$ cat config.mk
export PLATFORM = ihp-sg13g2
export DESIGN_NAME = fwd_hazard_unit_flat
export DESIGN_NICKNAME = d
export VERILOG_FILES = /design/src/rtl/fwd_hazard_unit_if.sv /design/src/rtl/fwd_hazard_unit.sv /design/src/flat_wrapper.sv
export SDC_FILE = /design/constraint.sdc
export NUM_CORES = 1
export LEC_CHECK = 0
export ABC_AREA = 1
export BUFFER_PORTS_ARGS = -buffer_cell sg13g2_buf_2
export CAP_MARGIN = 25
export CELL_PAD_IN_SITES_DETAIL_PLACEMENT = 0
export CELL_PAD_IN_SITES_GLOBAL_PLACEMENT = 1
export CORE_MARGIN = 20
export CORE_UTILIZATION = 35
export CTS_BUF_LIST = sg13g2_buf_8 sg13g2_buf_16
export DETAILED_ROUTE_END_ITERATION = 12
export GPL_TIMING_DRIVEN = 1
export PLACE_DENSITY = 0.75
export SYNTH_ARGS = -nofsm -noshare
export SYNTH_HDL_FRONTEND = slang
export SYNTH_SLANG_ARGS = --single-unit
$ cat constraint.sdc
create_clock -name CLK -period 0.9 [get_ports CLK]
set_input_delay 0.09 -clock CLK [delete_from_list [all_inputs] [get_ports CLK]]
set_output_delay 0.09 -clock CLK [all_outputs]
set_load 0.01 [all_outputs]
$ cat src/rtl/fwd_hazard_unit_if.sv
// ============================================================================
// Module      : fwd_hazard_unit_if
// Description : ID-stage operand/control bundle and forwarding/stall results
//               for fwd_hazard_unit. Optional macro: FWD_STALL_COUNT_EN.
// Revision    : 1.0 - initial release
// ============================================================================
`default_nettype none

interface fwd_hazard_unit_if #(
  parameter int REG_ADDR_W = 5,
  parameter int DEPTH      = 3
);
  localparam int SEL_W = $clog2(DEPTH + 1);

  logic [REG_ADDR_W-1:0] ID_Rs;
  logic [REG_ADDR_W-1:0] ID_Rt;
  logic [REG_ADDR_W-1:0] ID_Rw;
  logic                  ID_RegWrite;
  logic                  ID_MemRead;
  logic                  ID_MemWrite;
  logic                  UseShamt;
  logic                  UseImmed;
  logic                  Flush;

  logic                  Stall;
  logic [SEL_W-1:0]      AluOpCtrlA;
  logic [SEL_W-1:0]      AluOpCtrlB;
  logic [SEL_W-1:0]      DataMemFwdSel;
  logic [DEPTH-1:0]      StageValid;
`ifdef FWD_STALL_COUNT_EN
  logic [31:0]           StallCount;
`endif

  modport master (
    output ID_Rs, ID_Rt, ID_Rw, ID_RegWrite, ID_MemRead, ID_MemWrite,
           UseShamt, UseImmed, Flush,
    input  Stall, AluOpCtrlA, AluOpCtrlB, DataMemFwdSel, StageValid
`ifdef FWD_STALL_COUNT_EN
    , input StallCount
`endif
  );

  modport slave (
    input  ID_Rs, ID_Rt, ID_Rw, ID_RegWrite, ID_MemRead, ID_MemWrite,
           UseShamt, UseImmed, Flush,
    output Stall, AluOpCtrlA, AluOpCtrlB, DataMemFwdSel, StageValid
`ifdef FWD_STALL_COUNT_EN
    , output StallCount
`endif
  );
endinterface

`default_nettype wire

$ cat src/rtl/fwd_hazard_unit.sv
// ============================================================================
// Module      : fwd_hazard_unit
// Description : Tracks DEPTH in-flight destination tags and produces operand
//               forwarding selects plus the load-use stall, all combinational
//               from the tag register and the ID inputs.
//               Optional macro: FWD_STALL_COUNT_EN (adds 32-bit StallCount).
// Revision    : 1.0 - initial release
// ============================================================================
`default_nettype none

module fwd_hazard_unit #(
  parameter int REG_ADDR_W = 5,
  parameter int DEPTH      = 3,
  parameter int LOAD_LAT   = 1
) (
  input  wire logic        CLK,
  input  wire logic        Reset,
  fwd_hazard_unit_if.slave bus
);
  localparam int SEL_W = $clog2(DEPTH + 1);

  typedef struct packed {
    logic             hit;
    logic             haz;
    logic [SEL_W-1:0] sel;
  } match_t;

  // Index 0 is stage 1 (EX); index DEPTH-1 is the oldest tracked stage.
  logic [REG_ADDR_W-1:0] r_rw [DEPTH];
  logic [DEPTH-1:0]      r_wr;
  logic [DEPTH-1:0]      r_ld;

  logic [DEPTH-1:0]      w_valid;
  logic                  w_load_bubble;
  logic                  w_stall;
  logic                  w_en_a;
  logic                  w_en_b;
  logic                  w_en_d;
  match_t                w_match_rs;
  match_t                w_match_rt;

  for (genvar k = 0; k < DEPTH; k++) begin : g_valid
    assign w_valid[k] = r_wr[k] && (r_rw[k] != '0);
  end

  // Youngest valid producer wins; a not-yet-ready load blocks older producers.
  function automatic match_t f_match(input logic [REG_ADDR_W-1:0] src);
    match_t m;
    m = '0;
    for (int k = 0; k < DEPTH; k++) begin
      if (!m.hit && w_valid[k] && (r_rw[k] == src) && (src != '0)) begin
        m.hit = 1'b1;
        if (r_ld[k] && ((k + 1) <= LOAD_LAT)) begin
          m.haz = 1'b1;
        end else begin
          m.sel = SEL_W'(k + 1);
        end
      end
    end
    return m;
  endfunction

  always_comb begin
    w_match_rs = f_match(bus.ID_Rs);
    w_match_rt = f_match(bus.ID_Rt);
  end

  assign w_en_a = ~bus.UseShamt;
  assign w_en_b = ~bus.UseImmed;
  assign w_en_d = bus.ID_MemWrite;

  assign w_stall = ((w_en_a & w_match_rs.haz) |
                    (w_en_b & w_match_rt.haz) |
                    (w_en_d & w_match_rt.haz)) & ~bus.Flush & ~Reset;

  assign bus.Stall         = w_stall;
  assign bus.AluOpCtrlA    = (w_en_a && !Reset) ? w_match_rs.sel : '0;
  assign bus.AluOpCtrlB    = (w_en_b && !Reset) ? w_match_rt.sel : '0;
  assign bus.DataMemFwdSel = (w_en_d && !Reset) ? w_match_rt.sel : '0;
  assign bus.StageValid    = w_valid;

  assign w_load_bubble = w_stall | bus.Flush | ~bus.ID_RegWrite;

  always_ff @(posedge CLK) begin
    if (Reset) begin
      for (int i = 0; i < DEPTH; i++) begin
        r_rw[i] <= '0;
      end
      r_wr <= '0;
      r_ld <= '0;
    end else begin
      if (w_load_bubble) begin
        r_rw[0] <= '0;
        r_wr[0] <= 1'b0;
        r_ld[0] <= 1'b0;
      end else begin
        r_rw[0] <= bus.ID_Rw;
        r_wr[0] <= 1'b1;
        r_ld[0] <= bus.ID_MemRead;
      end
      for (int i = 1; i < DEPTH; i++) begin
        r_rw[i] <= r_rw[i-1];
        r_wr[i] <= r_wr[i-1];
        r_ld[i] <= r_ld[i-1];
      end
    end
  end

`ifdef FWD_STALL_COUNT_EN
  logic [31:0] r_stall_count;

  always_ff @(posedge CLK) begin
    if (Reset) begin
      r_stall_count <= '0;
    end else if (w_stall) begin
      r_stall_count <= r_stall_count + 32'd1;
    end
  end

  assign bus.StallCount = r_stall_count;
`endif

endmodule

`default_nettype wire

$ cat src/flat_wrapper.sv
// flat-port wrapper written by rule: the top's interface ports become plain ports
module fwd_hazard_unit_flat 
#(
  parameter int REG_ADDR_W = 5,
  parameter int DEPTH      = 3,
  parameter int LOAD_LAT   = 1
)
  (CLK, Reset, bus_ID_Rs, bus_ID_Rt, bus_ID_Rw, bus_ID_RegWrite, bus_ID_MemRead, bus_ID_MemWrite, bus_UseShamt, bus_UseImmed, bus_Flush, bus_Stall, bus_AluOpCtrlA, bus_AluOpCtrlB, bus_DataMemFwdSel, bus_StageValid);
  fwd_hazard_unit_if #(.REG_ADDR_W(REG_ADDR_W), .DEPTH(DEPTH)) bus_i ();
  input  wire logic CLK;
  input  wire logic Reset;
  input wire logic [$bits(bus_i.ID_Rs)-1:0] bus_ID_Rs;
  input wire logic [$bits(bus_i.ID_Rt)-1:0] bus_ID_Rt;
  input wire logic [$bits(bus_i.ID_Rw)-1:0] bus_ID_Rw;
  input wire logic [$bits(bus_i.ID_RegWrite)-1:0] bus_ID_RegWrite;
  input wire logic [$bits(bus_i.ID_MemRead)-1:0] bus_ID_MemRead;
  input wire logic [$bits(bus_i.ID_MemWrite)-1:0] bus_ID_MemWrite;
  input wire logic [$bits(bus_i.UseShamt)-1:0] bus_UseShamt;
  input wire logic [$bits(bus_i.UseImmed)-1:0] bus_UseImmed;
  input wire logic [$bits(bus_i.Flush)-1:0] bus_Flush;
  output wire logic [$bits(bus_i.Stall)-1:0] bus_Stall;
  output wire logic [$bits(bus_i.AluOpCtrlA)-1:0] bus_AluOpCtrlA;
  output wire logic [$bits(bus_i.AluOpCtrlB)-1:0] bus_AluOpCtrlB;
  output wire logic [$bits(bus_i.DataMemFwdSel)-1:0] bus_DataMemFwdSel;
  output wire logic [$bits(bus_i.StageValid)-1:0] bus_StageValid;
  assign bus_i.ID_Rs = bus_ID_Rs;
  assign bus_i.ID_Rt = bus_ID_Rt;
  assign bus_i.ID_Rw = bus_ID_Rw;
  assign bus_i.ID_RegWrite = bus_ID_RegWrite;
  assign bus_i.ID_MemRead = bus_ID_MemRead;
  assign bus_i.ID_MemWrite = bus_ID_MemWrite;
  assign bus_i.UseShamt = bus_UseShamt;
  assign bus_i.UseImmed = bus_UseImmed;
  assign bus_i.Flush = bus_Flush;
  assign bus_Stall = bus_i.Stall;
  assign bus_AluOpCtrlA = bus_i.AluOpCtrlA;
  assign bus_AluOpCtrlB = bus_i.AluOpCtrlB;
  assign bus_DataMemFwdSel = bus_i.DataMemFwdSel;
  assign bus_StageValid = bus_i.StageValid;
  fwd_hazard_unit #(.REG_ADDR_W(REG_ADDR_W), .DEPTH(DEPTH), .LOAD_LAT(LOAD_LAT)) u_core (.CLK(CLK), .Reset(Reset), .bus(bus_i));
endmodule
$ cat ihp-sg13g2_excerpts/config.mk
# Some lines of ihp-sg13g2/config.mk
# A value set with ?= is a default, which the design's own settings replace.
export DONT_USE_CELLS += \
sg13g2_lgcp_1 \
sg13g2_sighold \
sg13g2_slgcp_1 \
sg13g2_dfrbp_2
export CORE_MARGIN ?= 17.5
export PLACE_DENSITY ?= 0.65
export MIN_ROUTING_LAYER    ?= Metal2
export MAX_ROUTING_LAYER    ?= Metal5
$ cat ihp-sg13g2_excerpts/tech.lef
# Some lines of ihp-sg13g2/lef/sg13g2_tech.lef
LAYER Metal2
  TYPE ROUTING ;
  DIRECTION VERTICAL ;
  PITCH 0.48 ;
  WIDTH 0.20 ;
END Metal2
LAYER Metal3
  TYPE ROUTING ;
  DIRECTION HORIZONTAL ;
  PITCH 0.42 ;
  WIDTH 0.20 ;
END Metal3
LAYER Metal4
  TYPE ROUTING ;
  DIRECTION VERTICAL ;
  PITCH 0.48 ;
  WIDTH 0.20 ;
END Metal4
LAYER Metal5
  TYPE ROUTING ;
  DIRECTION HORIZONTAL ;
  PITCH 0.42 ;
  WIDTH 0.20 ;
END Metal5
# Some lines of ihp-sg13g2/lef/sg13g2_stdcell.lef
SITE CoreSite
  CLASS CORE ;
  SIZE 0.48 BY 3.78 ;
END CoreSite
$ cat ihp-sg13g2_excerpts/setRC.tcl
# Some lines of ihp-sg13g2/setRC.tcl
# Resistance in kohm and capacitance in pF, per um of wire. Final timing uses extracted values instead.
set_layer_rc -layer Metal2 -resistance 2.53519E-03 -capacitance 1.69121E-04
set_layer_rc -layer Metal3 -resistance 1.54329E-03 -capacitance 1.82832E-04
set_layer_rc -layer Metal4 -resistance 6.31424E-04 -capacitance 1.66454E-04
set_layer_rc -layer Metal5 -resistance 6.84051E-04 -capacitance 8.57431E-05
set_wire_rc -signal -resistance 2.07259E-03 -capacitance 1.73072E-04
set_wire_rc -clock -resistance 2.48603E-03 -capacitance 1.44812E-04
$ cat ihp-sg13g2_excerpts/cells.lib
/* Parts of the Liberty data used for synthesis and timing (excerpt, values as in the source). It
   holds, for a selection of cell families, the type with the most total area after synthesis of run
   1. It also covers part of the worst setup path after synthesis of run 1. Delay tables are given
   for some arcs of that path. Further tables are examples, with their first few index points only.
   Other cells, attributes and tables are omitted. */
/* ihp-sg13g2/lib/sg13g2_stdcell_typ_1p20V_25C.lib */
library (sg13g2_stdcell_typ_1p20V_25C) {
  delay_model : table_lookup;
  capacitive_load_unit (1,pf);
  leakage_power_unit : "1pW";
  time_unit : "1ns";
  voltage_unit : "1V";
  nom_temperature : 25;
  nom_voltage : 1.2;
  operating_conditions (sg13g2_stdcell_typ_1p20V_25C) {
    process : 1;
    temperature : 25;
    voltage : 1.2;
  }
  power_lut_template (POWER_7x7ds1) {
    variable_1 : input_transition_time;
    variable_2 : total_output_net_capacitance;
  }
  lu_table_template (TIMING_DELAY_7x7ds1) {
    variable_1 : input_net_transition;
    variable_2 : total_output_net_capacitance;
  }
  power_lut_template (passive_POWER_7x1ds1) {
    variable_1 : input_transition_time;
  }
  cell (sg13g2_dfrbpq_1) {
    area : 48.9888;
    cell_leakage_power : 510.516;
    pin (Q) {
      direction : "output";
      function : "IQ";
      timing () {
        related_pin : "CLK";
        timing_sense : non_unate;
        timing_type : rising_edge;
        cell_fall (TIMING_DELAY_7x7ds1) {
          index_1 ("0.0186, 0.0966, 0.174, 0.3294, 0.6408, 1.263, 2.5074");
          index_2 ("0.001, 0.0234, 0.039, 0.0648, 0.108, 0.18, 0.3");
          values ( \
            "0.154285, 0.209118, 0.243731, 0.300859, 0.396453, 0.555453, 0.820278", \
            "0.191894, 0.246853, 0.281603, 0.338701, 0.434144, 0.593605, 0.857955", \
            "0.217177, 0.272107, 0.306819, 0.363899, 0.459339, 0.618299, 0.883161", \
            "0.253708, 0.308658, 0.343414, 0.400468, 0.495945, 0.654813, 0.919667", \
            "0.304544, 0.359502, 0.394272, 0.451322, 0.546755, 0.705678, 0.97054", \
            "0.373717, 0.428682, 0.463415, 0.520528, 0.615938, 0.774976, 1.03977", \
            "0.460282, 0.51517, 0.549932, 0.607023, 0.702482, 0.861511, 1.12629" \
          );
        }
      }
    }
    pin (CLK) {
      direction : "input";
      capacitance : 0.00276968;
      rise_capacitance : 0.00296935;
      fall_capacitance : 0.00253673;
      internal_power () {
        rise_power (passive_POWER_7x1ds1) {
          index_1 ("0.0186, 0.0966, 0.174");
          values ( \
            "0.0110468, 0.0106605, 0.0106869" \
          );
        }
      }
    }
    pin (D) {
      direction : "input";
      capacitance : 0.00141962;
      rise_capacitance : 0.00140953;
      fall_capacitance : 0.00142972;
    }
    pin (RESET_B) {
      direction : "input";
      capacitance : 0.00508666;
      rise_capacitance : 0.00509659;
      fall_capacitance : 0.00507838;
    }
    ff (IQ,IQN) {
      clear : "RESET_B'";
      clocked_on : "CLK";
      next_state : "D";
    }
  }
  cell (sg13g2_inv_1) {
    area : 5.4432;
    cell_leakage_power : 63.0032;
    pin (Y) {
      direction : "output";
      function : "!(A)";
    }
    pin (A) {
      direction : "input";
      capacitance : 0.00286745;
      rise_capacitance : 0.0029192;
      fall_capacitance : 0.00281571;
    }
  }
  cell (sg13g2_nand2_1) {
    area : 7.2576;
    cell_leakage_power : 81.2456;
    pin (Y) {
      direction : "output";
      function : "!(A*B)";
    }
    pin (A) {
      direction : "input";
      capacitance : 0.00288593;
      rise_capacitance : 0.00292764;
      fall_capacitance : 0.00284422;
    }
    pin (B) {
      direction : "input";
      capacitance : 0.00297812;
      rise_capacitance : 0.00309603;
      fall_capacitance : 0.0028602;
    }
  }
  cell (sg13g2_nand3_1) {
    area : 9.072;
    pin (Y) {
      direction : "output";
      function : "!(A*B*C)";
      timing () {
        related_pin : "A";
        timing_sense : negative_unate;
        timing_type : combinational;
        cell_fall (TIMING_DELAY_7x7ds1) {
          index_1 ("0.0186, 0.0966, 0.174, 0.3294, 0.6408, 1.263, 2.5074");
          index_2 ("0.001, 0.0234, 0.039, 0.0648, 0.108, 0.18, 0.3");
          values ( \
            "0.0439296, 0.180243, 0.273306, 0.426913, 0.684112, 1.11264, 1.82685", \
            "0.0694206, 0.217081, 0.310674, 0.464647, 0.722055, 1.15111, 1.86538", \
            "0.0856332, 0.252329, 0.347774, 0.502035, 0.759518, 1.18809, 1.90242", \
            "0.108146, 0.311207, 0.416124, 0.575859, 0.834069, 1.2623, 1.97746", \
            "0.140848, 0.401689, 0.527262, 0.708536, 0.98259, 1.41476, 2.12781", \
            "0.187646, 0.531913, 0.692326, 0.915855, 1.23504, 1.70455, 2.43509", \
            "0.254861, 0.712685, 0.926169, 1.21319, 1.61689, 2.17871, 2.99382" \
          );
        }
      }
    }
    pin (A) {
      direction : "input";
      capacitance : 0.00287977;
      rise_capacitance : 0.00291574;
      fall_capacitance : 0.0028438;
    }
    pin (B) {
      direction : "input";
      capacitance : 0.00300949;
      rise_capacitance : 0.00311491;
      fall_capacitance : 0.00290407;
    }
    pin (C) {
      direction : "input";
      capacitance : 0.00297917;
      rise_capacitance : 0.00310025;
      fall_capacitance : 0.00285809;
    }
  }
  cell (sg13g2_nor2b_1) {
    area : 9.072;
    cell_leakage_power : 130.258;
    pin (Y) {
      direction : "output";
      function : "!(A+!B_N)";
    }
    pin (A) {
      direction : "input";
      capacitance : 0.00292348;
      rise_capacitance : 0.00299738;
      fall_capacitance : 0.00284958;
    }
    pin (B_N) {
      direction : "input";
      capacitance : 0.00226593;
      rise_capacitance : 0.00229613;
      fall_capacitance : 0.00223574;
    }
  }
  cell (sg13g2_nor2b_2) {
    area : 12.7008;
    pin (Y) {
      direction : "output";
      function : "!(A+!B_N)";
      timing () {
        related_pin : "B_N";
        timing_sense : positive_unate;
        timing_type : combinational;
        cell_rise (TIMING_DELAY_7x7ds1) {
          index_1 ("0.0186, 0.0966, 0.174, 0.3294, 0.6408, 1.263, 2.5074");
          index_2 ("0.001, 0.0468, 0.078, 0.1296, 0.216, 0.36, 0.6");
          values ( \
            "0.0785573, 0.213982, 0.30378, 0.452294, 0.700361, 1.11411, 1.80351", \
            "0.116584, 0.252127, 0.34221, 0.490906, 0.739416, 1.15316, 1.84362", \
            "0.14183, 0.278166, 0.368214, 0.51686, 0.765546, 1.17908, 1.86885", \
            "0.178896, 0.316831, 0.406917, 0.555457, 0.803968, 1.21797, 1.90772", \
            "0.230183, 0.372619, 0.462722, 0.611102, 0.859727, 1.27363, 1.96328", \
            "0.299348, 0.451771, 0.541562, 0.690273, 0.938432, 1.35275, 2.04218", \
            "0.39223, 0.563752, 0.653312, 0.801278, 1.05065, 1.46385, 2.15312" \
          );
        }
      }
    }
    pin (A) {
      direction : "input";
      capacitance : 0.00567165;
      rise_capacitance : 0.00582798;
      fall_capacitance : 0.00551533;
    }
    pin (B_N) {
      direction : "input";
      capacitance : 0.00268047;
      rise_capacitance : 0.00272502;
      fall_capacitance : 0.00263592;
    }
  }
  cell (sg13g2_xnor2_1) {
    area : 14.5152;
    cell_leakage_power : 194.767;
    pin (Y) {
      direction : "output";
      function : "!(A^B)";
      internal_power () {
        related_pin : "B";
        rise_power (POWER_7x7ds1) {
          index_1 ("0.0186, 0.0966");
          index_2 ("0.001, 0.0234");
          values ( \
            "0.00795466, 0.0079216", \
            "0.00761747, 0.00777512" \
          );
        }
      }
    }
    pin (A) {
      direction : "input";
      capacitance : 0.00562179;
      rise_capacitance : 0.00565498;
      fall_capacitance : 0.0055886;
    }
    pin (B) {
      direction : "input";
      capacitance : 0.00508831;
      rise_capacitance : 0.00510961;
      fall_capacitance : 0.00506701;
    }
  }
}
Use of the excerpt's cells after synthesis of run 1
- cells by type (cell type ; number ; area of all instances (um^2)):
    dfrbpq_1 ; 19 ; 930.8
    xnor2_1 ; 15 ; 217.7
    nor2b_1 ; 18 ; 163.3
    nand2_1 ; 12 ; 87.1
    nand3_1 ; 7 ; 63.5
    inv_1 ; 10 ; 54.4
    nor2b_2 ; 1 ; 12.7
    other types (13) ; 52 ; 544.3
    all cells ; 134 ; 2073.9

Slew, load and delay along the worst setup path after synthesis of run 1
OpenSTA, ideal clock, no wires.
- path kind: register -> register
- launch clock arrival: 0.0000 ns
- arc by arc (cell type ; timing arc ; edges ; input transition (ns) ; load (pF) ; cell delay (ns) ; output arrival (ns)):
    dfrbpq_1 ; CLK->Q ; rise->fall ; 0.0000 ; 0.0193 ; 0.1902 ; 0.1902
    xor2_1 ; A->X ; fall->fall ; 0.0671 ; 0.0031 ; 0.1114 ; 0.3016
    nor2_1 ; A->Y ; fall->rise ; 0.0464 ; 0.0027 ; 0.0607 ; 0.3622
    nor2b_2 ; B_N->Y ; rise->rise ; 0.0465 ; 0.0088 ; 0.1151 ; 0.4773
    nand3_1 ; A->Y ; rise->fall ; 0.0637 ; 0.0028 ; 0.0704 ; 0.5478
    nand2_1 ; A->Y ; fall->rise ; 0.0619 ; 0.0057 ; 0.0503 ; 0.5981
    nand2_2 ; A->Y ; rise->fall ; 0.0438 ; 0.0083 ; 0.0517 ; 0.6497
    nand2_2 ; A->Y ; fall->rise ; 0.0469 ; 0.0209 ; 0.0598 ; 0.7095
    nor2b_1 ; A->Y ; rise->fall ; 0.0568 ; 0.0014 ; 0.0335 ; 0.7430
- arrival time: 0.7430 ns
- data required time: 0.7822 ns
- slack: 0.0393 ns

==> flow_metrics.env, run 1 <==
export IMPL_p_sw_uw=303
export IMPL_cts_root_buffer="buf_8"
export IMPL_worstPathArrival_ns=1.01
export IMPL_vias=940
export IMPL_antenna_found_initial=0
export IMPL_netlist_top_cells_area="dfrbpq_1 45%, xnor2_1 10%, xor2_1 10%"
export IMPL_hold_viol=0
export IMPL_startpoint="u_core.r_rw[0][13]"
export IMPL_postRouteAntennaNets=0
export IMPL_start_util_pct=37.6
export IMPL_crit_fanout=3
export IMPL_synth_area_um2=2070
export IMPL_syn_area_per_cell_um2=15.5
export IMPL_leakagePower_nw=180
export IMPL_drc=0
export IMPL_min_period_ns=1.10
export IMPL_yosysWarnings=1
export IMPL_yosysTopAreaCell="dfrbpq_1"
export IMPL_r2r_slack_ns=-0.09
export IMPL_ys_ff_latch=19
export IMPL_top_layer="Metal4"
export IMPL_period_share_pct=122
export IMPL_wl_per_cell_um=20.9
export IMPL_final_area_um2=2830
export IMPL_yosysTopAreaCellShare_pct=44.9
export IMPL_comb_power_share_pct=8.5
export IMPL_die_w_um=117
export IMPL_htreeDepth=2
export IMPL_grt_pass1_wl_mm=6.62
export IMPL_clk_latency_ns=0.14
export IMPL_grt_max_degree=8
export IMPL_netlist_instances=134
export IMPL_route_metal4_wl_um=18
export IMPL_finalSetupViolCount=15
export IMPL_slew_headroom_pct=93.4
export IMPL_ioPinCount=33
export IMPL_synth_common_cells="19 x dfrbpq_1, 18 x nor2b_1, 15 x nor2_1, 15 x xnor2_1, 15 x xor2_1"
export IMPL_start_kind="flip-flop"
export IMPL_tritoncts="built"
export IMPL_max_vdd_ir_drop_uv=8710
export IMPL_synth_ff_type="dfrbpq_1"
export IMPL_drt_iter0_drc=25
export IMPL_drv_slew=0
export IMPL_dp_cells=194
export IMPL_die_h_um=117
export IMPL_cp_data_required_time_ns=0.81
export IMPL_swShare_pct=15.4
export IMPL_synth_most_common_cell="dfrbpq_1"
export IMPL_area_growth_pct=36.5
export IMPL_wl_mm=4.27
export IMPL_crit_top_cell="nand2_2"
export IMPL_reg2reg_depth=9
export IMPL_cts_buffer_depth=2
export IMPL_core_area_um2=5520
export IMPL_post_place_ws_ns=-0.112
export IMPL_max_cap_viol_count=0
export IMPL_violations="setup timing"
export IMPL_clock_sinks=19
export IMPL_dr_pass1_iters=3
export IMPL_grt_overflow_total=0
export IMPL_cts_hold_buf=0
export IMPL_setup_worst_path_end="bus_AluOpCtrlB[0]"
export IMPL_drive_above_1_share_pct=36.3
export IMPL_p_int_mw=1.67
export IMPL_r2r_start="u_core.r_rw[0][1]"
export IMPL_die_area_um2=13700
export IMPL_fin_skew_ns=0.000343
export IMPL_p_seq_share_pct=59.9
export IMPL_rsz0062_at_grt="yes"
export IMPL_fin_nets=228
export IMPL_stdcell_count=204
export IMPL_powerDensity_nw_per_um2=696
export IMPL_hold_class="in2reg"
export IMPL_max_clock_freq_ghz=0.912
export IMPL_run_status="complete, but fails checks"
export IMPL_hpwl_mm=3.56
export IMPL_layout_setup_ws_ns=-0.197
export IMPL_n_tap_cell=0
export IMPL_cts_buffers=5
export IMPL_clkPwrFrac_pct=31.6
export IMPL_wl_metal3_mm=1.69
export IMPL_path_cells="xnor2_1, nand3_1, nor3_2, nand2_1, nand2_2, nand2_2, nor2_2, buf_2"
export IMPL_clk_pin_slew_ns=0.02
export IMPL_slowest_stage="dfrbpq_2"
export IMPL_path_class="reg2out"
export IMPL_grt_use_total_pct=4.46
export IMPL_setup_tns_ns=-1.84
export IMPL_grt_pass1_vias=1027
export IMPL_synth_seq_area_share_pct=44.9
export IMPL_num_antenna_cells=0
export IMPL_end_kind="output pin"
export IMPL_place_area_um2=2570
export IMPL_wl_metal2_mm=2.55
export IMPL_via_per_inst=4.61
export IMPL_finalPower_mw=1.97
export IMPL_port_buffers=32
export IMPL_max_stage_delay_ns=0.20
export IMPL_post_route_util_pct=51.3
export IMPL_r2r_end="u_core.r_rw[0][2]"
export IMPL_routabilityCongestion=0.520
export IMPL_synth_cell_types=20
export IMPL_tightest_slew_ns=0.166
export IMPL_holdWs_ns=0.102
export IMPL_drv_fanout=0
export IMPL_rows=19
-- sequential cells by signal (all words and copies together) (netlist names) --
register	cells
u_core.r_wr	3
u_core.r_ld	1
u_core.r_rw	15
-- logic make-up (layout without fill, tap and decap cells) --
kind of cell	count (synthesis)	after routing	synth area share [%]
and+or+nand+nor	69	69	28.8
other	1	19	0.350
buffers and inverters	11	63	2.97
DFF	19	19	44.9
xor gates and xnor gates	30	30	21.0
AOI/OAI and AO/OA	4	4	2.01
-- repair_timing --
item                                    CTS  global route
endpoints found under the setup margin   15            16
resized for setup                        24             8
pin swaps                                 9            11
setup buffers                             4             0
-- worst max-delay path, delay by kind of cell, from the launching register on --
kind          cells  cell delay [ns]
flops             1             0.20
xor+xnor          1             0.10
buf+inv           1             0.09
simple gates      6             0.49
-- worst min-delay path by stage --
stage                    from                 to  slack, ns  depth (start not counted)
2_1_floorplan           Reset     u_core.r_wr[1]       0.15                          1
3_3_place_gp     bus_ID_Rw[0]  u_core.r_rw[0][0]       0.24                          2
3_5_place_dp     bus_ID_Rw[0]  u_core.r_rw[0][0]       0.25                          2
4_1_cts          bus_ID_Rw[0]  u_core.r_rw[0][0]        0.1                          2
5_1_grt        bus_ID_MemRead     u_core.r_ld[0]        0.1                          2
6_report         bus_ID_Rw[3]  u_core.r_rw[0][3]       0.10                          2
-- area by class of cell --
cell class	instances	area [um^2]
Fill cell	340	2690
Clock buffer	5	118
Timing Repair Buffer	47	403
Clock inverter	1	5.44
Inverter	10	54.4
Multi-Input combinational cell	103	1160
Tie cell	19	138
Sequential cell	19	954
-- power by group through the flow --
stage                     Clock (mW)  Sequential [mW]  Combinational, mW
after CTS                      0.638             1.18              0.164
after detailed placement           0             1.18              0.157
after global routing           0.675             1.18              0.184
final                          0.623             1.18              0.168
after floorplan                    0             1.18             0.0890
after global placement             0             1.18              0.152
-- metal layers --
metal	global-route usage, %	vias to the layer above
Metal1	-	554
Metal5	0	-
Metal2	11.5	382
Metal3	6.93	4
Metal4	0	0
-- placed cells by master (no fill, tap or decap), drive strengths merged, types with 4 or more instances in the layout --
cell type	Yosys	layout
buf	1	52
tiehi	1	19
nor2b	19	19
dfrbpq	19	19
xor2	15	15
xnor2	15	15
nor2	15	15
nand2	14	14
inv	10	11
nand3	7	7
nor3	7	7
nand2b	4	4
Note: power is estimated with default switching activity, not from simulation.
==> run 2: changes to the inputs <==
Settings changed: ABC_AREA 1 to not set, PLACE_DENSITY 0.75 to 0.74.
==> run 2 against run 1 <==
  * The flow still finishes with violations (setup timing)
  * Largest cell class unchanged
  * Utilization is 4.2 points higher
  * Area after synthesis is 2.0% higher
  * Worst setup slack worse by 0.089 ns
  * Critical path type unchanged
  * Combinational power is 16% higher
  * Sequential share of layout area shrank 2.6 points
  * Largest power group unchanged
  * Non-clock buffer count is 21 higher
  * Register-to-register slack worse by 0.11 ns
  * Die area increased by 1.3%
  * Sequential cell count stayed put
==> flow_metrics.env, run 2 <==
export IMPL_min_period_ns=1.19
export IMPL_dr_pass1_iters=4
export IMPL_vias=1095
export IMPL_drv_fanout=0
export IMPL_grt_max_degree=9
export IMPL_tightest_slew_ns=0.189
export IMPL_netlist_top_cells_area="dfrbpq_1 44%, xor2_1 16%, nor2_1 7.5%"
export IMPL_max_clock_freq_ghz=0.843
export IMPL_max_cap_viol_count=0
export IMPL_path_class="reg2out"
export IMPL_num_antenna_cells=0
export IMPL_rows=19
export IMPL_synthMuxAreaShare_pct=0
export IMPL_grt_pass1_wl_mm=7.13
export IMPL_max_vdd_ir_drop_uv=9720
export IMPL_clock_sinks=19
export IMPL_ioPinCount=33
export IMPL_layout_setup_ws_ns=-0.286
export IMPL_drt_iter0_drc=36
export IMPL_top_register="u_core.r_rw"
export IMPL_post_route_util_pct=55.5
export IMPL_routabilityCongestion=0.522
export IMPL_syn_area_per_cell_um2=15.8
export IMPL_die_h_um=118
export IMPL_worstPathArrival_ns=1.10
export IMPL_path_cells="xnor2_1, nand4_1, nor4_2, o21ai_1, nor3_2, buf_2"
export IMPL_fin_skew_ns=0.00268
export IMPL_reg_top3="u_core.r_rw (15), u_core.r_wr (3), u_core.r_ld (1)"
export IMPL_synth_compound_area_share_pct=4.20
export IMPL_hold_class="in2reg"
export IMPL_port_buffers=32
export IMPL_synth_most_common_cell="xor2_1"
export IMPL_fin_nets=248
export IMPL_drc=0
export IMPL_die_area_um2=13900
export IMPL_ys_ff_latch=19
export IMPL_rsz0062_at_grt="yes"
export IMPL_synth_cell_types=23
export IMPL_synth_area_um2=2120
export IMPL_yosysWarnings=1
export IMPL_largest_register_ffs=15
export IMPL_synth_seq_area_share_pct=44.0
export IMPL_slowest_stage="dfrbpq_2"
export IMPL_yosys_area_share_simple_pct=27.3
export IMPL_hold_viol=0
export IMPL_hpwl_mm=3.85
export IMPL_die_w_um=118
export IMPL_period_share_pct=132
export IMPL_drv_slew=0
export IMPL_grt_overflow_total=0
export IMPL_max_stage_delay_ns=0.20
export IMPL_leakagePower_nw=170
export IMPL_start_util_pct=38.1
export IMPL_post_synth_xor_area_fraction_pct=20.6
export IMPL_mostFrequentLayoutCells="33 x buf_2, 33 x buf_1, 23 x xor2_1"
export IMPL_cts_hold_buf=0
export IMPL_cts_root_buffer="buf_8"
export IMPL_tritoncts="built"
export IMPL_clk_pin_slew_ns=0.03
export IMPL_finalPower_mw=2.02
export IMPL_antenna_found_initial=0
export IMPL_n_tap_cell=0
export IMPL_core_area_um2=5550
export IMPL_crit_fanout=3
export IMPL_powerDensity_nw_per_um2=655
export IMPL_end_kind="output pin"
export IMPL_htreeDepth=2
export IMPL_synth_comb_area_leader="simple AND/OR/NAND/NOR gates"
export IMPL_finalSetupViolCount=16
export IMPL_run_status="complete, but fails checks"
export IMPL_cts_buffers=5
export IMPL_slew_headroom_pct=92.5
export IMPL_synth_common_cells="23 x xor2_1, 22 x nor2_1, 19 x dfrbpq_1, 11 x inv_1, 11 x nor2b_1"
export IMPL_clk_latency_ns=0.14
export IMPL_synth_ff_type="dfrbpq_1"
export IMPL_netlist_instances=134
export IMPL_fillers=322
export IMPL_grt_use_total_pct=4.74
export IMPL_violations="setup timing"
export IMPL_grt_pass1_vias=1119
export IMPL_postRouteAntennaNets=0
export IMPL_yosysTopAreaCellShare_pct=44.0
export IMPL_cts_buffer_depth=2
export IMPL_area_growth_pct=45.6
export IMPL_start_kind="flip-flop"
export IMPL_drive_above_1_share_pct=35.0
export IMPL_wl_per_cell_um=20.7
export IMPL_yosysTopAreaCell="dfrbpq_1"
export IMPL_wl_mm=4.68
export IMPL_cp_data_required_time_ns=0.81
export IMPL_via_per_inst=4.85
-- run 2: where the power goes --
group / switching [mW] / internal (mW)
combinational: 0.103 / 0.0916
sequential: 0.0106 / 1.17
clock: 0.225 / 0.419
total: 0.339 / 1.68
-- run 2: final cells by class --
| class | count | area [um^2] | share of cell area (%) |
|---|---|---|---|
| Timing Repair Buffer | 68 | 568 | 18.4 |
| Multi-Input combinational cell | 101 | 1220 | 39.6 |
| Clock inverter | 3 | 16.3 | 0.530 |
| Clock buffer | 5 | 118 | 3.83 |
| Tie cell | 19 | 138 | 4.48 |
| Inverter | 11 | 61.7 | 2.00 |
| Sequential cell | 19 | 958 | 31.1 |
-- run 2: per-layer routing --
metal / vias to the layer above / track usage [%] / wire, um / part of all wire (%)
Metal3: 18 / 7.06 / 1900 / 40
Metal4: 2 / 0 / 30 / 0.64
Metal2: 459 / 12.6 / 2750 / 59
Metal1: 616 / - / - / -
Metal5: - / 0 / 3 / 0.064
-- run 2: critical path: cells and delay by family, from the launching register on --
kind | cells | cell delay, ns
AND/OR/NAND/NOR | 3 | 0.42
flip-flops | 1 | 0.20
buffers and inverters | 1 | 0.10
XOR/XNOR | 1 | 0.09
AO/OA/AOI/OAI | 1 | 0.15
-- run 2: worst paths after layout --
path                                    startpoint                 to  slack [ns]  cells past startpoint
worst max-delay path            u_core.r_rw[0][11]  bus_AluOpCtrlB[1]       -0.29                      6
worst max register to register   u_core.r_rw[0][0]  u_core.r_rw[0][1]       -0.20                      7
worst min-delay path                  bus_ID_Rw[1]  u_core.r_rw[0][1]        0.11                      3
worst min register to register      u_core.r_wr[1]     u_core.r_wr[2]        0.28                      2
-- run 2: cell families (layout without fill, tap and decap cells) --
family / count (synthesis) / count (layout)
XOR/XNOR: 30 / 30
other: 1 / 19
AND/OR/NAND/NOR: 62 / 62
flip-flops: 19 / 19
AO/OA/AOI/OAI: 9 / 9
buffers and inverters: 13 / 87
-- run 2: stage by stage --
step                TNS, ns  cell area [um^2]  worst slack (ns)  cells  hold slack (ns)
CTS                   -2.85              3020            -0.262    224           0.0858
finish                -3.13              3080            -0.286    226            0.105
floorplan            -0.320              2280           -0.0602    152            0.170
global placement      -1.41              2770            -0.162    211            0.233
global route          -4.29              3080            -0.356    226           0.0989
detailed placement    -1.56              2770            -0.156    211            0.236
-- run 2: timing repair --
action,CTS,global route
gates resized for setup,21,12
endpoints found under the hold margin,0,0
setup endpoints to repair,17,17
gates cloned,0,0
pin swaps,16,18
setup buffers,7,4
==> run 3: changes to the inputs <==
Settings changed: SETUP_SLACK_MARGIN set to 0.3.
==> run 3 against run 2 <==
  * The flow still finishes with violations (setup timing)
  * Global-route usage up 0.21 points
  * Worst hold slack worse by 0.0051 ns
  * Final area up 0.18%
  * Die area unchanged
  * Non-clock buffer count up 2
  * Sequential cell count unchanged
  * Sequential share of layout area down 0.23 points
  * Clock power down 1%
  * Critical path depth unchanged
  * Critical endpoint is now bus_AluOpCtrlA[0]
==> flow_metrics.env, run 3 (synthesis gave the netlist of run 2 again) <==
export IMPL_run_status="complete, but fails checks"
export IMPL_violations="setup timing"
export IMPL_cts_hold_buf=0
export IMPL_leakagePower_nw=172
export IMPL_port_buffers=32
export IMPL_die_area_um2=13900
export IMPL_tritoncts="built"
export IMPL_final_area_um2=3090
export IMPL_wl_mm=4.70
export IMPL_largest_register_ffs=15
export IMPL_reg_top3="u_core.r_rw (15), u_core.r_wr (3), u_core.r_ld (1)"
export IMPL_clk_latency_ns=0.14
export IMPL_p_int_mw=1.68
export IMPL_p_sw_uw=334
export IMPL_end_kind="output pin"
export IMPL_finalSetupViolCount=17
export IMPL_max_stage_delay_ns=0.20
export IMPL_post_place_ws_ns=-0.168
export IMPL_swShare_pct=16.6
export IMPL_clk_pin_slew_ns=0.03
export IMPL_grt_overflow_total=0
export IMPL_min_period_ns=1.14
export IMPL_hold_viol=0
export IMPL_num_antenna_cells=0
export IMPL_drv_fanout=0
export IMPL_p_seq_share_pct=58.5
export IMPL_htreeDepth=2
export IMPL_cp_num_buf_inv=1
export IMPL_place_area_um2=2790
export IMPL_area_growth_pct=45.9
export IMPL_hold_class="in2reg"
export IMPL_vias=1079
export IMPL_ioPinCount=33
export IMPL_drt_iter0_drc=57
export IMPL_dr_pass1_iters=4
export IMPL_via_per_inst=4.75
export IMPL_multi_input_area_um2=1210
export IMPL_grt_max_degree=9
export IMPL_drc=0
export IMPL_hpwl_mm=3.94
export IMPL_path_cells="xor2_1, nor3_2, nand3_1, or4_1, o21ai_1, buf_2"
export IMPL_period_share_pct=127
export IMPL_antenna_found_initial=0
export IMPL_drive_above_1_share_pct=34.8
export IMPL_regArea_um2=953
export IMPL_worstPathArrival_ns=1.05
export IMPL_drv_slew=0
export IMPL_grt_pass1_vias=1118
export IMPL_rsz0062_at_grt="yes"
export IMPL_wl_per_cell_um=20.7
export IMPL_slew_headroom_pct=92.8
export IMPL_powerDensity_nw_per_um2=653
export IMPL_clock_sinks=19
export IMPL_layout_setup_ws_ns=-0.239
export IMPL_path_class="reg2out"
export IMPL_routabilityCongestion=0.518
export IMPL_postRouteAntennaNets=0
export IMPL_rows=19
export IMPL_start_kind="flip-flop"
export IMPL_fin_nets=250
export IMPL_cts_buffer_depth=2
export IMPL_grt_use_total_pct=4.95
export IMPL_cp_data_required_time_ns=0.81
export IMPL_start_util_pct=38.1
export IMPL_max_clock_freq_ghz=0.878
export IMPL_die_w_um=118
export IMPL_comb_power_share_pct=9.9
export IMPL_top_register="u_core.r_rw"
export IMPL_cts_buffers=5
export IMPL_n_tap_cell=0
export IMPL_fillers=314
export IMPL_core_area_um2=5550
export IMPL_cts_root_buffer="buf_8"
export IMPL_max_vdd_ir_drop_uv=5120
export IMPL_fin_skew_ns=0.00305
export IMPL_slowest_stage="dfrbpq_2"
export IMPL_tightest_slew_ns=0.180
export IMPL_wl_metal2_mm=2.70
export IMPL_mostFrequentLayoutCells="38 x buf_2, 30 x buf_1, 23 x xor2_1"
export IMPL_grt_pass1_wl_mm=7.27
export IMPL_route_metal4_wl_um=66
export IMPL_max_cap_viol_count=0
export IMPL_path_delay_family="simple AND/OR/NAND/NOR gates"
export IMPL_crit_fanout=4
export IMPL_die_h_um=118
export IMPL_layout_commonest_cell="buf_2"
export IMPL_wl_metal3_mm=1.94
export IMPL_clkPwrFrac_pct=31.6
## run 3: path summary, 6_finish.rpt
check                 endpoint              start  slack, ns  cells after the start
max          bus_AluOpCtrlA[0]  u_core.r_rw[0][1]      -0.24                      6
min          u_core.r_rw[0][0]       bus_ID_Rw[0]       0.10                      3
max reg2reg  u_core.r_rw[0][0]  u_core.r_rw[0][0]      -0.18                      7
min reg2reg     u_core.r_wr[2]     u_core.r_wr[1]       0.28                      2
## run 3: tightest hold or removal path, delay by kind of cell
family	cells	cell delay, ns
and+or+nand+nor	1	0.03
buffers and inverters	2	0.09
## run 3: what timing repair did
action,in CTS,in global routing
pin swaps,23,10
setup buffers,7,3
gates cloned,0,0
gates resized for setup,16,9
setup endpoints to repair,17,25
## run 3: layout make-up
type / instances / area share (%)
tie cells: 19 / 4.47
clock buffers: 5 / 3.82
multi-input cells: 101 / 39.3
repair buffers: 70 / 19.2
inverters: 11 / 2.00
flip-flops and latches: 19 / 30.9
clock inverters: 2 / 0.353
## run 3: layer usage
layer | global-route usage [%] | part of all wire (%) | vias up
Metal1 | - | - | 622
Metal2 | 13.0 | 57 | 441
Metal3 | 7.52 | 41 | 16
Metal4 | 0 | 1.4 | 0
Metal5 | 0 | 0 | -
## run 3: stage by stage
| stage | setup TNS [ns] | total power, mW | hold slack, ns | utilization (%) | instances |
|---|---|---|---|---|---|
| after global placement | -1.36 | 1.36 | 0.234 | 50.2 | 210 |
| final | -2.81 | 2.01 | 0.100 | 55.6 | 227 |
| after global routing | -4.25 | 2.10 | 0.0924 | 55.6 | 227 |
| after CTS | -2.83 | 2.02 | 0.0863 | 54.6 | 224 |
| after detailed placement | -1.73 | 1.37 | 0.235 | 50.2 | 210 |
| after floorplan | -0.320 | 1.28 | 0.170 | - | 152 |
## run 3: power by group through the flow
stage	Sequential, mW	Clock, mW	Combinational, mW
after global routing	1.18	0.704	0.218
final	1.18	0.636	0.200
after floorplan	1.18	0	0.101
after CTS	1.18	0.653	0.193
after detailed placement	1.18	0	0.180
after global placement	1.18	0	0.174
